--- config.mk ---
export PLATFORM = ihp-sg13g2
export DESIGN_NAME = muldiv_unit
export DESIGN_NICKNAME = d
export VERILOG_FILES = /design/src/rtl/muldiv_unit_pkg.sv /design/src/rtl/muldiv_unit_step.sv /design/src/rtl/muldiv_unit.sv
export SDC_FILE = /design/constraint.sdc
export NUM_CORES = 1
export LEC_CHECK = 0
export ABC_AREA = 1
export BUFFER_PORTS_ARGS = -buffer_cell sg13g2_buf_2
export CORE_UTILIZATION = 60
export CTS_CLUSTER_SIZE = 4
export DETAILED_ROUTE_END_ITERATION = 8
export GPL_TIMING_DRIVEN = 0
export PLACE_DENSITY_LB_ADDON = 0.12
export SLEW_MARGIN = 5
export SYNTH_ARGS = -nofsm -noshare
export SYNTH_HDL_FRONTEND = slang
export SYNTH_SLANG_ARGS = --single-unit
--- constraint.sdc ---
create_clock -name clk -period 6 [get_ports clk]
set_clock_uncertainty 0.1 [all_clocks]
set_input_delay 0.6 -clock clk [delete_from_list [all_inputs] [get_ports clk]]
set_output_delay 0.6 -clock clk [all_outputs]
set_load 0.02 [all_outputs]
--- src/rtl/muldiv_unit_pkg.sv ---
// md_defines: shared definitions for the iterative RV32M multiply/divide unit.
//   md_op_e     - funct3 operation encodings (MD_MUL .. MD_REMU)
//   md_state_e  - sequencer states
//   MD_ZERO_REG - register index driven on rd_waddr_o when no result is valid
package md_defines;

  typedef enum logic [2:0] {
    MD_MUL    = 3'b000,
    MD_MULH   = 3'b001,
    MD_MULHSU = 3'b010,
    MD_MULHU  = 3'b011,
    MD_DIV    = 3'b100,
    MD_DIVU   = 3'b101,
    MD_REM    = 3'b110,
    MD_REMU   = 3'b111
  } md_op_e;

  typedef enum logic [1:0] {
    MD_IDLE,
    MD_CALC,
    MD_DONE
  } md_state_e;

  localparam int unsigned MD_ZERO_REG = 0;

endpackage

--- src/rtl/muldiv_unit_step.sv ---
// md_step: one combinational iteration shared by multiply and divide.
//   div_i  - 1: restoring-divide step, 0: shift-add multiply step
//   hi_i   - upper accumulator / partial remainder (DATA_W+1 bits)
//   lo_i   - lower accumulator: multiplier bits or dividend/quotient bits
//   opnd_i - multiplicand (multiply) or divisor (divide) magnitude
//   hi_o, lo_o - accumulator after this iteration
module md_step #(
  parameter int unsigned DATA_W = 32
) (
  input  logic              div_i,
  input  logic [DATA_W:0]   hi_i,
  input  logic [DATA_W-1:0] lo_i,
  input  logic [DATA_W-1:0] opnd_i,
  output logic [DATA_W:0]   hi_o,
  output logic [DATA_W-1:0] lo_o
);

  logic [DATA_W:0]   a;
  logic [DATA_W:0]   b;
  logic [DATA_W+1:0] s;

  // One adder serves both modes: divide computes a - opnd as a + ~opnd + 1,
  // and the carry out of bit DATA_W+1 is the "no borrow" quotient bit.
  always_comb begin
    if (div_i) begin
      a = {hi_i[DATA_W-1:0], lo_i[DATA_W-1]};
      b = ~{1'b0, opnd_i};
    end else begin
      a = hi_i;
      b = lo_i[0] ? {1'b0, opnd_i} : '0;
    end
    s = {1'b0, a} + {1'b0, b} + {{(DATA_W+1){1'b0}}, div_i};
    if (div_i) begin
      hi_o = s[DATA_W+1] ? s[DATA_W:0] : a;
      lo_o = {lo_i[DATA_W-2:0], s[DATA_W+1]};
    end else begin
      hi_o = s[DATA_W+1:1];
      lo_o = {s[0], lo_i[DATA_W-1:1]};
    end
  end

endmodule

--- src/rtl/muldiv_unit.sv ---
// muldiv_unit: iterative RV32M multiply/divide unit, one result bit per cycle.
//   clk, rst        - clock, synchronous active-high reset
//   start_i, op_i   - request and funct3 operation
//   rs1_rdata       - dividend / multiplicand
//   rs2_rdata       - divisor / multiplier
//   rd_waddr        - destination register
//   flush_i         - abort in-flight operation
//   hold_o          - PC stall request
//   done_o          - one-cycle result-valid pulse
//   rd_waddr_o      - destination register (zero register when idle)
//   rd_wdata_o      - result (zero when idle)
module muldiv_unit
  import md_defines::*;
#(
  parameter int unsigned DATA_W = 32,
  parameter int unsigned REG_AW = 5
) (
  input  logic              clk,
  input  logic              rst,
  input  logic              start_i,
  input  logic [2:0]        op_i,
  input  logic [DATA_W-1:0] rs1_rdata,
  input  logic [DATA_W-1:0] rs2_rdata,
  input  logic [REG_AW-1:0] rd_waddr,
  input  logic              flush_i,
  output logic              hold_o,
  output logic              done_o,
  output logic [REG_AW-1:0] rd_waddr_o,
  output logic [DATA_W-1:0] rd_wdata_o
);

  localparam int unsigned CNT_W = $clog2(DATA_W + 1);

  md_state_e         state_q;
  md_op_e            op_q;
  logic [REG_AW-1:0] rd_q;
  logic              neg_q;
  logic [DATA_W-1:0] opnd_q;
  logic [DATA_W:0]   hi_q;
  logic [DATA_W-1:0] lo_q;
  logic [CNT_W-1:0]  cnt_q;
  logic              done_q;
  logic [REG_AW-1:0] waddr_q;
  logic [DATA_W-1:0] wdata_q;

  md_op_e              op_in;
  logic                accept;
  logic                sgn1, sgn2, is_div_in, is_rem_in, neg_in, div0, ovf;
  logic [DATA_W-1:0]   abs1, abs2, fast_res, calc_res;
  logic [DATA_W:0]     step_hi;
  logic [DATA_W-1:0]   step_lo;
  logic [2*DATA_W-1:0] prod, prod_s;
  logic [DATA_W-1:0]   quo_s, rem_s;

  assign op_in  = md_op_e'(op_i);
  assign accept = start_i & ~flush_i & ~rst &
                  ((state_q == MD_IDLE) | (state_q == MD_DONE));

  always_comb begin
    sgn1      = rs1_rdata[DATA_W-1] &
                (op_in inside {MD_MUL, MD_MULH, MD_MULHSU, MD_DIV, MD_REM});
    sgn2      = rs2_rdata[DATA_W-1] & (op_in inside {MD_MUL, MD_MULH, MD_DIV, MD_REM});
    abs1      = sgn1 ? -rs1_rdata : rs1_rdata;
    abs2      = sgn2 ? -rs2_rdata : rs2_rdata;
    is_div_in = op_i[2];
    is_rem_in = op_i[2] & op_i[1];
    neg_in    = is_rem_in ? sgn1 : (sgn1 ^ sgn2);
    div0      = is_div_in & (rs2_rdata == '0);
    ovf       = (op_in inside {MD_DIV, MD_REM}) &
                (rs1_rdata == {1'b1, {(DATA_W-1){1'b0}}}) & (rs2_rdata == '1);
    if (div0) fast_res = is_rem_in ? rs1_rdata : '1;
    else      fast_res = is_rem_in ? '0 : rs1_rdata;
  end

  md_step #(.DATA_W(DATA_W)) u_step (
    .div_i  (op_q[2]),
    .hi_i   (hi_q),
    .lo_i   (lo_q),
    .opnd_i (opnd_q),
    .hi_o   (step_hi),
    .lo_o   (step_lo)
  );

  // Sign correction is applied to the final step output so the corrected
  // result lands in the output register on the last CALC cycle.
  always_comb begin
    prod   = {step_hi[DATA_W-1:0], step_lo};
    prod_s = neg_q ? -prod : prod;
    quo_s  = neg_q ? -step_lo : step_lo;
    rem_s  = neg_q ? -step_hi[DATA_W-1:0] : step_hi[DATA_W-1:0];
    case (op_q)
      MD_MUL:                       calc_res = prod_s[DATA_W-1:0];
      MD_MULH, MD_MULHSU, MD_MULHU: calc_res = prod_s[2*DATA_W-1:DATA_W];
      MD_DIV, MD_DIVU:              calc_res = quo_s;
      default:                      calc_res = rem_s;
    endcase
  end

  always_ff @(posedge clk) begin
    if (rst) begin
      state_q <= MD_IDLE;
      op_q    <= MD_MUL;
      rd_q    <= '0;
      neg_q   <= 1'b0;
      opnd_q  <= '0;
      hi_q    <= '0;
      lo_q    <= '0;
      cnt_q   <= '0;
      done_q  <= 1'b0;
      waddr_q <= REG_AW'(MD_ZERO_REG);
      wdata_q <= '0;
    end else begin
      done_q  <= 1'b0;
      waddr_q <= REG_AW'(MD_ZERO_REG);
      wdata_q <= '0;
      if (flush_i) begin
        state_q <= MD_IDLE;
      end else begin
        case (state_q)
          MD_CALC: begin
            hi_q  <= step_hi;
            lo_q  <= step_lo;
            cnt_q <= cnt_q - 1'b1;
            if (cnt_q == CNT_W'(1)) begin
              state_q <= MD_DONE;
              done_q  <= 1'b1;
              waddr_q <= rd_q;
              wdata_q <= calc_res;
            end
          end
          default: begin
            if (accept) begin
              op_q   <= op_in;
              rd_q   <= rd_waddr;
              neg_q  <= neg_in;
              opnd_q <= is_div_in ? abs2 : abs1;
              lo_q   <= is_div_in ? abs1 : abs2;
              hi_q   <= '0;
              cnt_q  <= CNT_W'(DATA_W);
              if (div0 | ovf) begin
                state_q <= MD_DONE;
                done_q  <= 1'b1;
                waddr_q <= rd_waddr;
                wdata_q <= fast_res;
              end else begin
                state_q <= MD_CALC;
              end
            end else begin
              state_q <= MD_IDLE;
            end
          end
        endcase
      end
    end
  end

  assign hold_o     = accept | (state_q == MD_CALC);
  assign done_o     = done_q;
  assign rd_waddr_o = waddr_q;
  assign rd_wdata_o = wdata_q;

endmodule
---- Word level (Yosys, flattened, before mapping) ----
Cells that the tools add are included.
operators by class
  $lt $le $gt $ge ......................... 0
  bitwise gates (word level) .............. 17
  add/sub/neg operators ................... 8
  multiplexer cells ....................... 40
  reductions and logical operators ........ 13
  shifts and indexed selects .............. 0
  div/mod/pow operators ................... 0
  equality and inequality tests ........... 15
  multipliers ............................. 0
operators with widths
  cell                                                                    number
  32-bit two-way mux                                                      17
  33-bit two-way mux                                                      6
  32-bit negator                                                          4
  32-bit one-hot mux with 3 select lines                                  1
  32-bit equality test (second input constant)                            2
  64-bit two-way mux                                                      1
  64-bit negator                                                          1
  33-bit by 33-bit adder with 34-bit output                               1
  34-bit by 1-bit adder with 34-bit output                                1
  32-bit inverter with 33-bit output                                      1
  32-bit logical NOT                                                      1
  5-bit two-way mux                                                       4
  3-bit equality test (second input constant)                             4
  6-bit two-way mux                                                       2
  1-bit bitwise AND                                                       9
  3-bit by 2-bit equality test with 1-bit output (second input constant)  3
  2-bit two-way mux                                                       4
  3-bit by 1-bit equality test with 1-bit output (second input constant)  2
  6-bit by 1-bit equality test with 1-bit output (second input constant)  1
  3-bit logical NOT                                                       2
  6-bit by 1-bit subtractor with 6-bit output (second input constant)     1
  1-bit two-way mux                                                       5
  5-bit nonzero test                                                      1
  2-bit nonzero test                                                      2
  other kinds (12)                                                        17
storage, ports and cells
  bits in writable memories ............... 0
  register bits after elaboration ......... 152
  logic and storage cells ................. 104
  bits of input ports ..................... 76
  memories ................................ 0
  latch bits .............................. 0
  ROM bits ................................ 0
  output and inout bits ................... 39

---- Depth between registers and ports, before layout ----
Gate-level depths: netlist (run 1).
  word-level depth ........................ 11
  depth in mapped cells ................... 54

---- Cells and area by module ----
Synthesis (run 1) repeated with hierarchy kept, for this count alone.
unflattened totals
  cells, all modules ...................... 2305
  area total of the unflattened synthesis .. 26167.0 µm²
modules (own cells, without submodules)
  module       times used  area each (µm²)  cells each  sequential area each (µm²)
  muldiv_unit  1           19871.1          1560        7446.3
  md_step      1           6296.0           745         0.0

---- Least setup slack after synthesis (run 1) ----
No wires, ideal clock.
  path type ............................... input-to-reg
  start point ............................. in rs1_rdata[1]
  end point ............................... reg wdata_q[31] (netlist: rd_wdata_o[31])
  data arrival time ....................... 3.501 ns
  stages .................................. 49
  slack ................................... 2.277 ns
  cell sequence ........................... buf_4 > or3_1 > or2_1 > nor2_2 > inv_1 > nor2_1 > inv_1 > nor2_1 > inv_2 > or3_1 > nor2_2 > inv_1 > nor2_1 > inv_1 > nor2_1 > nand2b_1 > nor2_1 > inv_1 > [13 not listed] > inv_1 > nor2_2 > nand3b_1 > nor2_1 > inv_1 > nor2_1 > inv_1 > nor2_2 > inv_2 > nor3_1 > inv_1 > nor3_1 > nand4_1 > nand2b_2 > nand2_2 > inv_4 > o21ai_1 > a21oi_1
between the ends
  word-level cells in the longest chain between the ends .. 7
ends and longest elaborated chain
  what                  line                source
  start, declared       muldiv_unit.sv:22   input logic [DATA_W-1:0] rs1_rdata,
  32-bit equality test  muldiv_unit.sv:70   (rs1_rdata == {1'b1, {(DATA_W-1){1'b0}}}) & (rs2_rdata == '1);
  1-bit bitwise AND     muldiv_unit.sv:69   ovf = (op_in inside {MD_DIV, MD_REM}) &
  1-bit bitwise AND     muldiv_unit.sv:70
  1-bit bitwise OR      muldiv_unit.sv:140  if (div0 | ovf) begin
  32-bit two-way mux    muldiv_unit.sv:140
  32-bit two-way mux    muldiv_unit.sv:132  if (accept) begin
  32-bit two-way mux    muldiv_unit.sv:119  case (state_q)
  end signal, assigned  muldiv_unit.sv:128  wdata_q <= calc_res;
  end signal, assigned  muldiv_unit.sv:144  wdata_q <= fast_res;
  end, declared         muldiv_unit.sv:44   logic [DATA_W-1:0] wdata_q;
No other way between the ends.
A chain may end at the register's enable or synchronous reset.

---- Worst setup path in the final report (run 1) ----
  start point ............................. reg op_q[2]
  end point ............................... reg wdata_q[10] (netlist: rd_wdata_o[10])
between the ends
  word-level cells in the longest chain between the ends .. 10
  elaborated cells between the ends (all ways) .. 24
  classes of those cells .................. 5 x add/sub; 5 x eq/ne; 11 x mux; 3 x reduce/logical
ends and longest elaborated chain
  what                                                             line                                  source
  start, declared                                                  muldiv_unit.sv:35                     md_op_e op_q;
  start signal, assigned                                           muldiv_unit.sv:133                    op_q <= op_in;
  33-bit two-way mux                                               muldiv_unit_step.sv:25                if (div_i) begin
  33-bit by 33-bit adder with 34-bit output                        muldiv_unit_step.sv:32                s = {1'b0, a} + {1'b0, b} + {{(DATA_W+1){1'b0}}, div_i};
  34-bit by 1-bit adder with 34-bit output                         muldiv_unit_step.sv:32
  33-bit two-way mux                                               muldiv_unit_step.sv:34                hi_o = s[DATA_W+1] ? s[DATA_W:0] : a;
  33-bit two-way mux                                               muldiv_unit_step.sv:33                if (div_i) begin
  64-bit negator / 32-bit negator (equally long branches)          muldiv_unit.sv:88, muldiv_unit.sv:90
  64-bit two-way mux / 32-bit two-way mux (equally long branches)  muldiv_unit.sv:88, muldiv_unit.sv:90
  32-bit one-hot mux with 3 select lines (*)                       muldiv_unit.sv:91                     case (op_q)
  32-bit two-way mux (*)                                           muldiv_unit.sv:124                    if (cnt_q == CNT_W'(1)) begin
  32-bit two-way mux (*)                                           muldiv_unit.sv:119
Every way passes the cells marked *; elsewhere a longest branch is shown, timed or not.

==> results of run 1 <==
through the flow:
stage / total power [mW] / hold WS, ns
after floorplan: 1.82 / 0.166
after global placement: 1.99 / 0.176
after detailed placement: 2.03 / 0.180
after CTS: 3.19 / 0.188
after global routing: 3.32 / 0.207
final: 3.23 / 0.187
cell families after synthesis:
| group | Yosys count | share of synthesized area, % |
|---|---|---|
| DFF | 152 | 29.0 |
| buffers and inverters | 410 | 11.7 |
| and+or+nand+nor | 927 | 29.4 |
| AOI/OAI and AO/OA | 608 | 23.2 |
| muxes | 5 | 0.353 |
| xor gates and xnor gates | 112 | 6.33 |
| other | 1 | 0.0283 |
state kept, by name (all words and copies together) (netlist names):
signal / flops
hi_q: 33
state_q: 2
opnd_q: 32
rd_q: 5
op_q: 3
rd_waddr_o: 5
lo_q: 32
neg_q: 1
done_o: 1
cnt_q: 6
rd_wdata_o: 32
cell type report:
| cell class | count | area [um^2] | share of cell area [%] |
|---|---|---|---|
| Buffer | 182 | 1720 | 5.71 |
| Clock buffer | 49 | 1500 | 4.99 |
| Clock inverter | 8 | 43.5 | 0.145 |
| Inverter | 228 | 1280 | 4.26 |
| Multi-Input combinational cell | 1652 | 15200 | 50.5 |
| Sequential cell | 152 | 7450 | 24.7 |
| Tie cell | 152 | 1100 | 3.66 |
| Timing Repair Buffer | 221 | 1800 | 5.98 |
power by group through the flow:
| stage | clock network, mW | registers [mW] | logic (mW) |
|---|---|---|---|
| floorplan | 0 | 1.43 | 0.398 |
| global placement | 0 | 1.43 | 0.561 |
| detailed placement | 0 | 1.43 | 0.595 |
| CTS | 1.17 | 1.42 | 0.599 |
| global route | 1.23 | 1.42 | 0.670 |
| finish | 1.18 | 1.42 | 0.628 |
metal layers:
metal,global-route usage [%],part of all wire [%],up-vias
Metal1,-,-,8074
Metal4,3.27,13,57
Metal5,0.346,0.88,-
Metal3,28.2,44,1304
Metal2,41.2,42,7857
path summary, 6_finish.rpt:
path                                  endpoint  slack [ns]
worst max-delay path            rd_wdata_o[10]        0.20
worst min-delay path                   rd_q[3]        0.19
worst max register to register  rd_wdata_o[10]        0.20
worst min register to register         rd_q[3]        0.19
worst max-delay path: cells and delay by family, from the launching register on:
kind / cells / cell delay [ns]
AOI/OAI and AO/OA: 4 / 0.45
buffers and inverters: 24 / 4.02
DFF: 1 / 0.19
and+or+nand+nor: 9 / 0.87
repair_timing:
item,CTS,global route
gates resized for setup,0,6
setup endpoints to repair,0,26
setup buffers,0,0
placed cells by master (no fill, tap or decap), types with 45 or more instances in the layout:
cell type  count
a21oi_1      242
a221oi_1      45
a22oi_1       66
buf_1        249
buf_2        125
buf_8         47
dfrbpq_1     152
inv_1        223
nand2_1      406
nand2b_1      59
nand3_1       71
nor2_1       211
o21ai_1      236
tiehi        152
xnor2_1       74
cell usage after synthesis (4+ instances only):
| cell type | instances |
|---|---|
| nand2_1 | 406 |
| a21oi_1 | 243 |
| o21ai_1 | 236 |
| inv_1 | 215 |
| nor2_1 | 211 |
| dfrbpq_1 | 152 |
| buf_1 | 136 |
| xnor2_1 | 74 |
| nand3_1 | 71 |
| a22oi_1 | 66 |
| nand2b_1 | 59 |
| a221oi_1 | 45 |
| nand2_2 | 42 |
| xor2_1 | 38 |
| nor2b_1 | 25 |
| nor3_1 | 24 |
| nor2_2 | 20 |
| buf_2 | 17 |
| or2_1 | 16 |
| a21o_1 | 14 |
| buf_4 | 14 |
| buf_8 | 14 |
| and2_1 | 13 |
| nand4_1 | 12 |
| nand3b_1 | 9 |
| inv_2 | 8 |
| nor3_2 | 7 |
| inv_4 | 5 |
| mux2_1 | 5 |
| a21oi_2 | 4 |
| nor4_1 | 4 |
==> summary.txt, run 1 <==
Status
  – Status: finished with violations
  – Failing checks: max-fanout violations

Timing
  – Relative slew slack: between 80% and 90%
  – Max-fanout violation count: 1
  – Final hold vios: 0
  – Maximum clock rate: 0.172 GHz
  – Fin. max-slew vios: 0
  – Fin crit period: approximately 5.8 ns
  – Worst setup margin: about 0.2 ns
  – # setup viols final: 0
  – Least-Margin Pin Slew: 0.363 ns
  – Tcrit/Tclk final: between 90% and 100%
  – Post-route setup TNS: 0 ns
  – Unrepaired setup endpoints after global routing: no

Logic synthesis
  – Synthesized area: ~0.026 mm^2
  – Seq cells post-synth: roughly 150
  – Sequential area share after synthesis: around 29%
  – Synth area leaders: dfrbpq_1 29%, nand2_1 11%, a21oi_1 8.6%
  – Library cells used by synthesis: 37
  – Synth top area share: between 20 and 30%
  – Cell taking the most area after synthesis: dfrbpq_1
  – Post-Syn Instances: ~2200
  – Syn_area_per_cell: approximately 12 um^2
  – Synth Flop Type: dfrbpq_1
  – Syn. warnings: 1

Finish
  – N_diodes: 0
  – Fillers: about 2200
  – Post-Route Utilization: 71.5%
  – Layout Cells excl Fill: approximately 2600
  – Design area: around 0.03 mm^2
  – Area delta synth->final: 17.3%
  – Share of cells above drive strength 1: 11.2%
  – Final net count: about 2700

Power
  – Maximum VDD drop: a little under 0.004 V
  – Power share of the sequential group: 44.0%
  – Pint: around 2.4 mW
  – Logic pwr share: 19.4%
  – Clk pwr share: between 30 and 40%
  – P per Cell Area: approximately 110 mW/mm^2
  – NetSw: between 800 and 900 uW
  – Sw Share: 25.4%
  – LEAKAGE: between 900 and 1000 nW

Placed design
  – Routability Congestion: about 0.63
  – Placed insts: roughly 2600
  – Port Buffer Count: roughly 100
  – Cell Area, Placed: ~0.029 mm^2
  – Worst slack at placement: around 0.28 ns
  – Post-DP HPWL: 67.3 mm

Detailed routing
  – Metal2 Wirelength: about 33 mm
  – DRT Pass-1 Iters: 5
  – Vias: 17300
  – Vias per cell: around 6.5
  – Metal4 WL post-DR: about 11 mm
  – Total Wirelength: 80.2 mm
  – Post-DRT Antenna Nets: 0
  – DRC errors left: 0
  – Metal3 wire length: 35.3 mm
  – Wirelength per Cell: roughly 30 um
  – DRT iter0 DRCs: approximately 1800

Setup path
  – Critical path arrival: 5.95 ns
  – Crit-path slowest cell: buf_1
  – Critical path fanouts, max: 8
  – RR Startpoint: op_q[2]
  – Critical Path RT: 6.14 ns
  – R2R cell count: 37
  – Critical path type: flip-flop to flip-flop
  – Crit path largest cell delay: roughly 0.22 ns
  – Critical path's most frequent cell: buf_1
  – Crit path from: op_q[2]
  – CP Capture Type: flip-flop
  – CP Launch Type: flip-flop

Floorplan
  – TAP cells: 0
  – Die Span X: between 200 and 250 um
  – Starting density of the core: between 60% and 70%
  – Die area: between 0.05 and 0.06 mm^2
  – Core footprint: around 0.042 mm^2
  – Row count: 54
  – Num ports: about 120
  – Die extent in y: 242 um

Clocking
  – CTS H-Tree Depth: 5
  – Clock transition at path regs: ~0.030 ns
  – Root Driver: buf_8
  – Clock Latency Late Sink: roughly 0.37 ns
  – Clk buf depth: 3
  – CTS tree: built
  – Sink Count: 152
  – Hold-fix buffers at CTS: 0
  – Clock buffer count from CTS: 49

Hold path
  – Hold_sp: rd_q[3]
  – Class of the worst hold path: flip-flop to flip-flop
  – Hold path depth: 2

Run
  – MaxCap Viol Count: 0

Global route
  – Largest net degree at the start of global routing: 17
  – Tot GR Track Use: 17.9%
  – Total gr overflow: 0
  – Vias in the first global route: 15900
  – First-pass GRT wire length: between 100 and 150 mm
  – Initial antenna violation count: 0
Note: power is estimated with default switching activity, not from simulation.
==> run 2: changes to the inputs <==
--- a/config.mk
+++ b/config.mk
@@ -11,6 +11,7 @@
 export CTS_CLUSTER_SIZE = 4
 export DETAILED_ROUTE_END_ITERATION = 8
 export GPL_TIMING_DRIVEN = 0
+export MAX_ROUTING_LAYER = Metal4
 export PLACE_DENSITY_LB_ADDON = 0.12
 export SLEW_MARGIN = 5
 export SYNTH_ARGS = -nofsm -noshare
==> run 2 against run 1 <==
Against the previous run:
- the flow still finishes with violations (max-fanout violations)
- core utilization unchanged
- highest routed layer is now Metal4
- sequential share of layout area unchanged
- cell count is the same
- flip-flop and latch count stayed put
- combinational power hardly changed
- critical endpoint unchanged
- worst hold slack worse by 0.0025 ns
- routed wire length up 0.12%
==> summary.txt, run 2 (synthesis results as in run 1) <==
Status
  – Status: finished with violations
  – Failing checks: max-fanout violations

Floorplan
  – Starting density of the core: 60.9% (unchanged)
  – Die Span X: 242 um (unchanged)
  – TAP cells: 0 (unchanged)
  – Num ports: 115 (unchanged)
  – Row count: 54 (unchanged)
  – Core footprint: 0.0421 mm^2 (unchanged)
  – Die area: 0.0585 mm^2 (unchanged)
  – Die extent in y: 242 um (unchanged)

Setup path
  – Critical path fanouts, max: 8 (unchanged)
  – Critical Path RT: 6.14 ns (about the same)
  – CP Capture Type: flip-flop
  – Critical path's most frequent cell: buf_1
  – Crit path largest cell delay: 0.22 ns (about the same)
  – Critical path type: flip-flop to flip-flop
  – Crit-path slowest cell: buf_1
  – Critical path arrival: 5.94 ns (about the same)
  – CP Launch Type: flip-flop

Timing
  – Relative slew slack: 84.8% (-0.70 points)
  – Tcrit/Tclk final: 96.5% (-0.18 points)
  – Final hold vios: 0 (unchanged)
  – Unrepaired setup endpoints after global routing: no
  – Post-route setup TNS: 0 ns (unchanged)
  – Maximum clock rate: 0.173 GHz (+0.19%)
  – Fin crit period: 5.79 ns (-0.0111 ns)
  – Worst setup margin: 0.207 ns (+0.0111 ns)
  – # setup viols final: 0 (unchanged)
  – Least-Margin Pin Slew: 0.380 ns (+0.0176 ns)
  – Max-fanout violation count: 1 (unchanged)
  – Fin. max-slew vios: 0 (unchanged)

Finish
  – Layout Cells excl Fill: 2644 (unchanged)
  – Commonest non-fill, non-tap cell in the layout: nand2_1
  – Largest register FFs: 33 (unchanged)
  – Share of cells above drive strength 1: 11.2% (unchanged)
  – Largest Register: hi_q
  – Final net count: 2714 (unchanged)
  – N_diodes: 0 (unchanged)
  – Area delta synth->final: 17.3% (unchanged)
  – Fillers: 2169 (unchanged)
  – Most frequent cells in the layout: 406 x nand2_1, 249 x buf_1, 242 x a21oi_1

Detailed routing
  – Post-DRT Antenna Nets: 0 (unchanged)
  – Vias per cell: 6.54 (about the same)
  – Total Wirelength: 80.3 mm (+0.12%)
  – Wirelength per Cell: 30.4 um (+0.12%)
  – DRT Pass-1 Iters: 5 (unchanged)
  – Vias: 17300 (-0.0058%)
  – DRC errors left: 0 (unchanged)
  – DRT iter0 DRCs: 1930 (+8.7%)

Global route
  – Tot GR Track Use: 24.7% (+6.9 points)
  – Initial antenna violation count: 0 (unchanged)
  – Total gr overflow: 0 (unchanged)
  – Vias in the first global route: 16000 (+0.46%)
  – First-pass GRT wire length: 117 mm (+0.24%)
  – Largest net degree at the start of global routing: 17 (unchanged)

Power
  – Pint: 2.41 mW (about the same)
  – Total power draw: 3.23 mW (about the same)
  – LEAKAGE: 904 nW (unchanged)
  – P per Cell Area: 107 mW/mm^2 (about the same)
  – Power share of the sequential group: 44.0% (about the same)
  – Clk pwr share: 36.6% (about the same)
  – Sw Share: 25.4% (+0.028 points)
  – Logic pwr share: 19.4% (about the same)
  – Maximum VDD drop: 0.00375 V (-2.7%)
  – NetSw: 821 uW (+0.15%)

Clocking
  – Setup bufs post-CTS: 0 (unchanged)
  – Sink Count: 152 (unchanged)
  – Root Driver: buf_8
  – CTS H-Tree Depth: 5 (unchanged)
  – Clock Latency Late Sink: 0.38 ns (about the same)
  – Hold-fix buffers at CTS: 0 (unchanged)
  – CTS tree: built
  – Post-CTS Resized: 0 (unchanged)
  – Clock transition at path regs: 0.03 ns (about the same)
  – Clk buf depth: 3 (unchanged)
  – Clock buffer count from CTS: 49 (unchanged)

Run
  – MaxCap Viol Count: 0 (unchanged)

Placed design
  – Port Buffer Count: 103 (unchanged)
  – Post-DP HPWL: 67.3 mm (unchanged)
  – Worst slack at placement: 0.281 ns (unchanged)
  – Placed insts: 2585 (unchanged)
  – Routability Congestion: 0.797 (+26%)

Hold path
  – Class of the worst hold path: flip-flop to flip-flop
## run 2: path summary, 6_finish.rpt
kind	from	end	slack (ns)	depth (start not counted)
worst max-delay path	op_q[2]	rd_wdata_o[10]	0.21	37
worst min-delay path	rd_q[2]	rd_q[2]	0.18	2
worst max register to register	op_q[2]	rd_wdata_o[10]	0.21	37
worst min register to register	rd_q[2]	rd_q[2]	0.18	2
## run 2: layout make-up
cell class / instances / area [um^2] / area share, %
Multi-Input combinational cell: 1652 / 15200 / 50.5
Sequential cell: 152 / 7450 / 24.7
Timing Repair Buffer: 221 / 1800 / 5.98
Buffer: 182 / 1720 / 5.71
Clock buffer: 49 / 1500 / 4.99
Inverter: 228 / 1280 / 4.26
Tie cell: 152 / 1100 / 3.66
Clock inverter: 8 / 43.5 / 0.145
## run 2: routing by layer
layer,track usage (%),wire [um]
Metal5,-,0
Metal4,3.82,11700
Metal3,28.6,35800
Metal2,40.7,32900
## run 2: critical path: cells and delay by family, from the launching register on
family,cells,cell delay [ns]
buf+inv,24,4.03
compound gates,4,0.45
flops,1,0.19
simple gates,9,0.87
## run 2: stage by stage
stage                     util (%)  cell area (um^2)  hold slack (ns)
final                         71.5             30100            0.185
after global routing          71.5             30100            0.207
after CTS                     71.4             30100            0.188
after detailed placement      67.8             28500            0.180
after global placement        65.8             27700            0.176
after floorplan                  -             26800            0.166
## run 2: power groups by stage
stage / sequential [mW] / clock, mW / combinational, mW
after floorplan: 1.43 / 0 / 0.398
after global placement: 1.43 / 0 / 0.561
after detailed placement: 1.43 / 0 / 0.595
after CTS: 1.42 / 1.17 / 0.599
after global routing: 1.42 / 1.23 / 0.670
final: 1.42 / 1.18 / 0.628
==> run 3: changes to the inputs <==
--- a/config.mk
+++ b/config.mk
@@ -7,10 +7,9 @@
 export LEC_CHECK = 0
 export ABC_AREA = 1
 export BUFFER_PORTS_ARGS = -buffer_cell sg13g2_buf_2
-export CORE_UTILIZATION = 60
+export CORE_UTILIZATION = 50
 export CTS_CLUSTER_SIZE = 4
 export DETAILED_ROUTE_END_ITERATION = 8
-export GPL_TIMING_DRIVEN = 0
 export MAX_ROUTING_LAYER = Metal4
 export PLACE_DENSITY_LB_ADDON = 0.12
 export SLEW_MARGIN = 5
==> run 3 against run 2 <==
Against the previous run:
- the run still ends with max-fanout violations unresolved
- combinational power is 11% lower
- sequential share of layout area increased by 1.1 points
- clock power barely moved
- critical path type unchanged
- critical endpoint is now rd_wdata_o[14]
- largest cell class unchanged
- largest power group unchanged
- highest routed layer unchanged
==> summary.txt, run 3 (synthesis results as in run 1) <==
Status
  – Status: finished with violations
  – Failing checks: max-fanout violations

Global route
  – Tot GR Track Use: 19.0% (-5.7 points)
  – Total gr overflow: 0 (unchanged)
  – Vias in the first global route: 15300 (-4.5%)
  – First-pass GRT wire length: 108 mm (-7.6%)
  – Initial antenna violation count: 0 (unchanged)
  – Largest net degree at the start of global routing: 17 (unchanged)

Timing
  – Unrepaired setup endpoints after global routing: no
  – Post-route setup TNS: 0 ns (unchanged)
  – Tcrit/Tclk final: 85.9% (-11 points)
  – Max-fanout violation count: 1 (unchanged)
  – Fin. max-slew vios: 0 (unchanged)
  – Least-Margin Pin Slew: 0.479 ns (+0.0985 ns)
  – # setup viols final: 0 (unchanged)
  – Maximum clock rate: 0.194 GHz (+12%)
  – Relative slew slack: 80.9% (-3.9 points)
  – Final hold vios: 0 (unchanged)
  – Worst Hold Slack: 0.185 ns (+0.000390 ns)
  – Worst setup margin: 0.847 ns (+0.639 ns)
  – Fin crit period: 5.15 ns (-0.639 ns)

Power
  – Maximum VDD drop: 0.00459 V (+22%)
  – P per Cell Area: 110 mW/mm^2 (+2.6%)
  – Pint: 2.38 mW (-1.1%)
  – NetSw: 787 uW (-4.2%)
  – Total power draw: 3.17 mW (-1.8%)
  – Power share of the sequential group: 44.8% (+0.8 points)
  – LEAKAGE: 1440 nW (+60%)
  – Sw Share: 24.8% (-0.60 points)
  – Logic pwr share: 17.7% (-1.7 points)
  – Clk pwr share: 37.5% (+0.9 points)

Placed design
  – Routability Congestion: 0.748 (-6.2%)
  – Port Buffer Count: 114 (+11%)
  – Post-DP HPWL: 61.3 mm (-8.9%)
  – Worst slack at placement: 0.986 ns (+0.705 ns)

Detailed routing
  – DRT iter0 DRCs: 1334 (-31%)
  – Vias: 15800 (-8.4%)
  – DRT Pass-1 Iters: 5 (unchanged)
  – DRC errors left: 0 (unchanged)
  – Wirelength per Cell: 28.9 um (-4.9%)
  – Vias per cell: 6.28 (-3.9%)
  – Post-DRT Antenna Nets: 0 (unchanged)
  – Total Wirelength: 72.7 mm (-9.4%)

Floorplan
  – Die extent in y: 262 um (+8.2%)
  – Die Span X: 262 um (+8.2%)
  – TAP cells: 0 (unchanged)
  – Starting density of the core: 50.9% (-10 points)
  – Num ports: 115 (unchanged)
  – Core footprint: 0.0504 mm^2 (+20%)
  – Die area: 0.0684 mm^2 (+17%)
  – Row count: 59 (+9.3%)

Setup path
  – Crit-path slowest cell: nand4_1
  – Levels on crit path: 46 (+24%)
  – CP Capture Type: flip-flop
  – R2R setup slack: 0.85 ns (+0.64 ns)
  – R2R cell count: 46 (+24%)
  – Reg-to-reg endpoint: rd_wdata_o[14]
  – CP Launch Type: flip-flop
  – Critical path fanouts, max: 8 (unchanged)
  – CP top delay family: simple AND/OR/NAND/NOR gates
  – Worst Setup EP: rd_wdata_o[14]
  – CP Buf/Inv Count: 3 (-88%)
  – Crit path largest cell delay: 0.30 ns (+0.08 ns)
  – Critical path's most frequent cell: nand2_2
  – Crit path from: op_q[2]
  – Critical Path RT: 6.13 ns (about the same)
  – Critical path type: flip-flop to flip-flop
  – RR Startpoint: op_q[2]
  – Critical path arrival: 5.29 ns (-0.65 ns)

Finish
  – Commonest non-fill, non-tap cell in the layout: nand2_1
  – Post-Route Utilization: 57.2% (-14 points)
  – Largest Register: hi_q
  – N_diodes: 0 (unchanged)
  – Fillers: 3059 (+41%)
  – Final net count: 2589 (-4.6%)
  – Largest register FFs: 33 (unchanged)
  – Area delta synth->final: 12.3%
  – Share of cells above drive strength 1: 10.1% (-1.0 points)
  – Most frequent cells in the layout: 406 x nand2_1, 243 x a21oi_1, 236 x o21ai_1

Clocking
  – Root Driver: buf_8
  – Clk buf depth: 3 (unchanged)
  – Clock Latency Late Sink: 0.37 ns (about the same)
  – Post-CTS Resized: 0 (unchanged)
  – Clock transition at path regs: 0.03 ns (about the same)
  – Clock buffer count from CTS: 49 (unchanged)
  – CTS tree: built
  – Hold-fix buffers at CTS: 0 (unchanged)
  – CTS H-Tree Depth: 5 (unchanged)
  – Setup bufs post-CTS: 0 (unchanged)
  – Sink Count: 152 (unchanged)

Hold path
  – Class of the worst hold path: flip-flop to flip-flop

Run
  – MaxCap Viol Count: 0 (unchanged)
[run 3: cell count changes in the layout (fill, tap and decap cells not counted), moves of 10 or more]
cell and delta:
buf_1 -86, buf_4 -14, buf_8 -14, buf_2 -10
[run 3: per-layer routing]
layer	vias to the layer above	track usage, %	wire length [um]	share of wire [%]
Metal2	7280	31.7	32800	45
Metal3	743	23.7	34900	48
Metal5	-	-	0	0
Metal1	7807	-	-	-
Metal4	0	0.473	4990	6.9
[run 3: power by group through the flow]
stage                     sequential [mW]  combinational (mW)  clock, mW
after CTS                            1.42               0.541       1.19
after detailed placement             1.43               0.539          0
final                                1.42               0.560       1.19
after global placement               1.43               0.534          0
after floorplan                      1.43               0.398          0
after global routing                 1.42               0.610       1.24
[run 3: worst min-delay path by stage]
stage | startpoint | end | slack, ns | cells past startpoint
after floorplan | rd_q[0] | rd_q[0] | 0.17 | 2
after global placement | rd_q[3] | rd_q[3] | 0.18 | 2
after detailed placement | rd_q[2] | rd_q[2] | 0.18 | 2
after CTS | rd_q[4] | rd_q[4] | 0.19 | 2
after global routing | rd_q[2] | rd_q[2] | 0.20 | 2
final | rd_q[2] | rd_q[2] | 0.19 | 2
[run 3: layout make-up]
type	count	area, um^2	share of cell area (%)
clock buffers	49	1500	5.22
clock inverters	8	43.5	0.151
inverters	228	1280	4.45
multi-input cells	1652	15200	52.8
flip-flops and latches	152	7450	25.8
tie cells	152	1100	3.83
repair buffers	278	2230	7.72
[run 3: worst register-to-register path, delay by kind of cell (launching register included)]
family,cells,stage delay (ns)
buf+inv,3,0.51
xor+xnor,1,0.14
simple gates,38,3.59
compound gates,4,0.43
flops,1,0.23
[run 3: per-stage QoR]
stage	area, um^2	std cells
3_3_place_gp	27300	2462
2_1_floorplan	26800	2366
4_1_cts	28800	2519
6_report	28800	2519
5_1_grt	28800	2519
3_5_place_dp	27300	2462
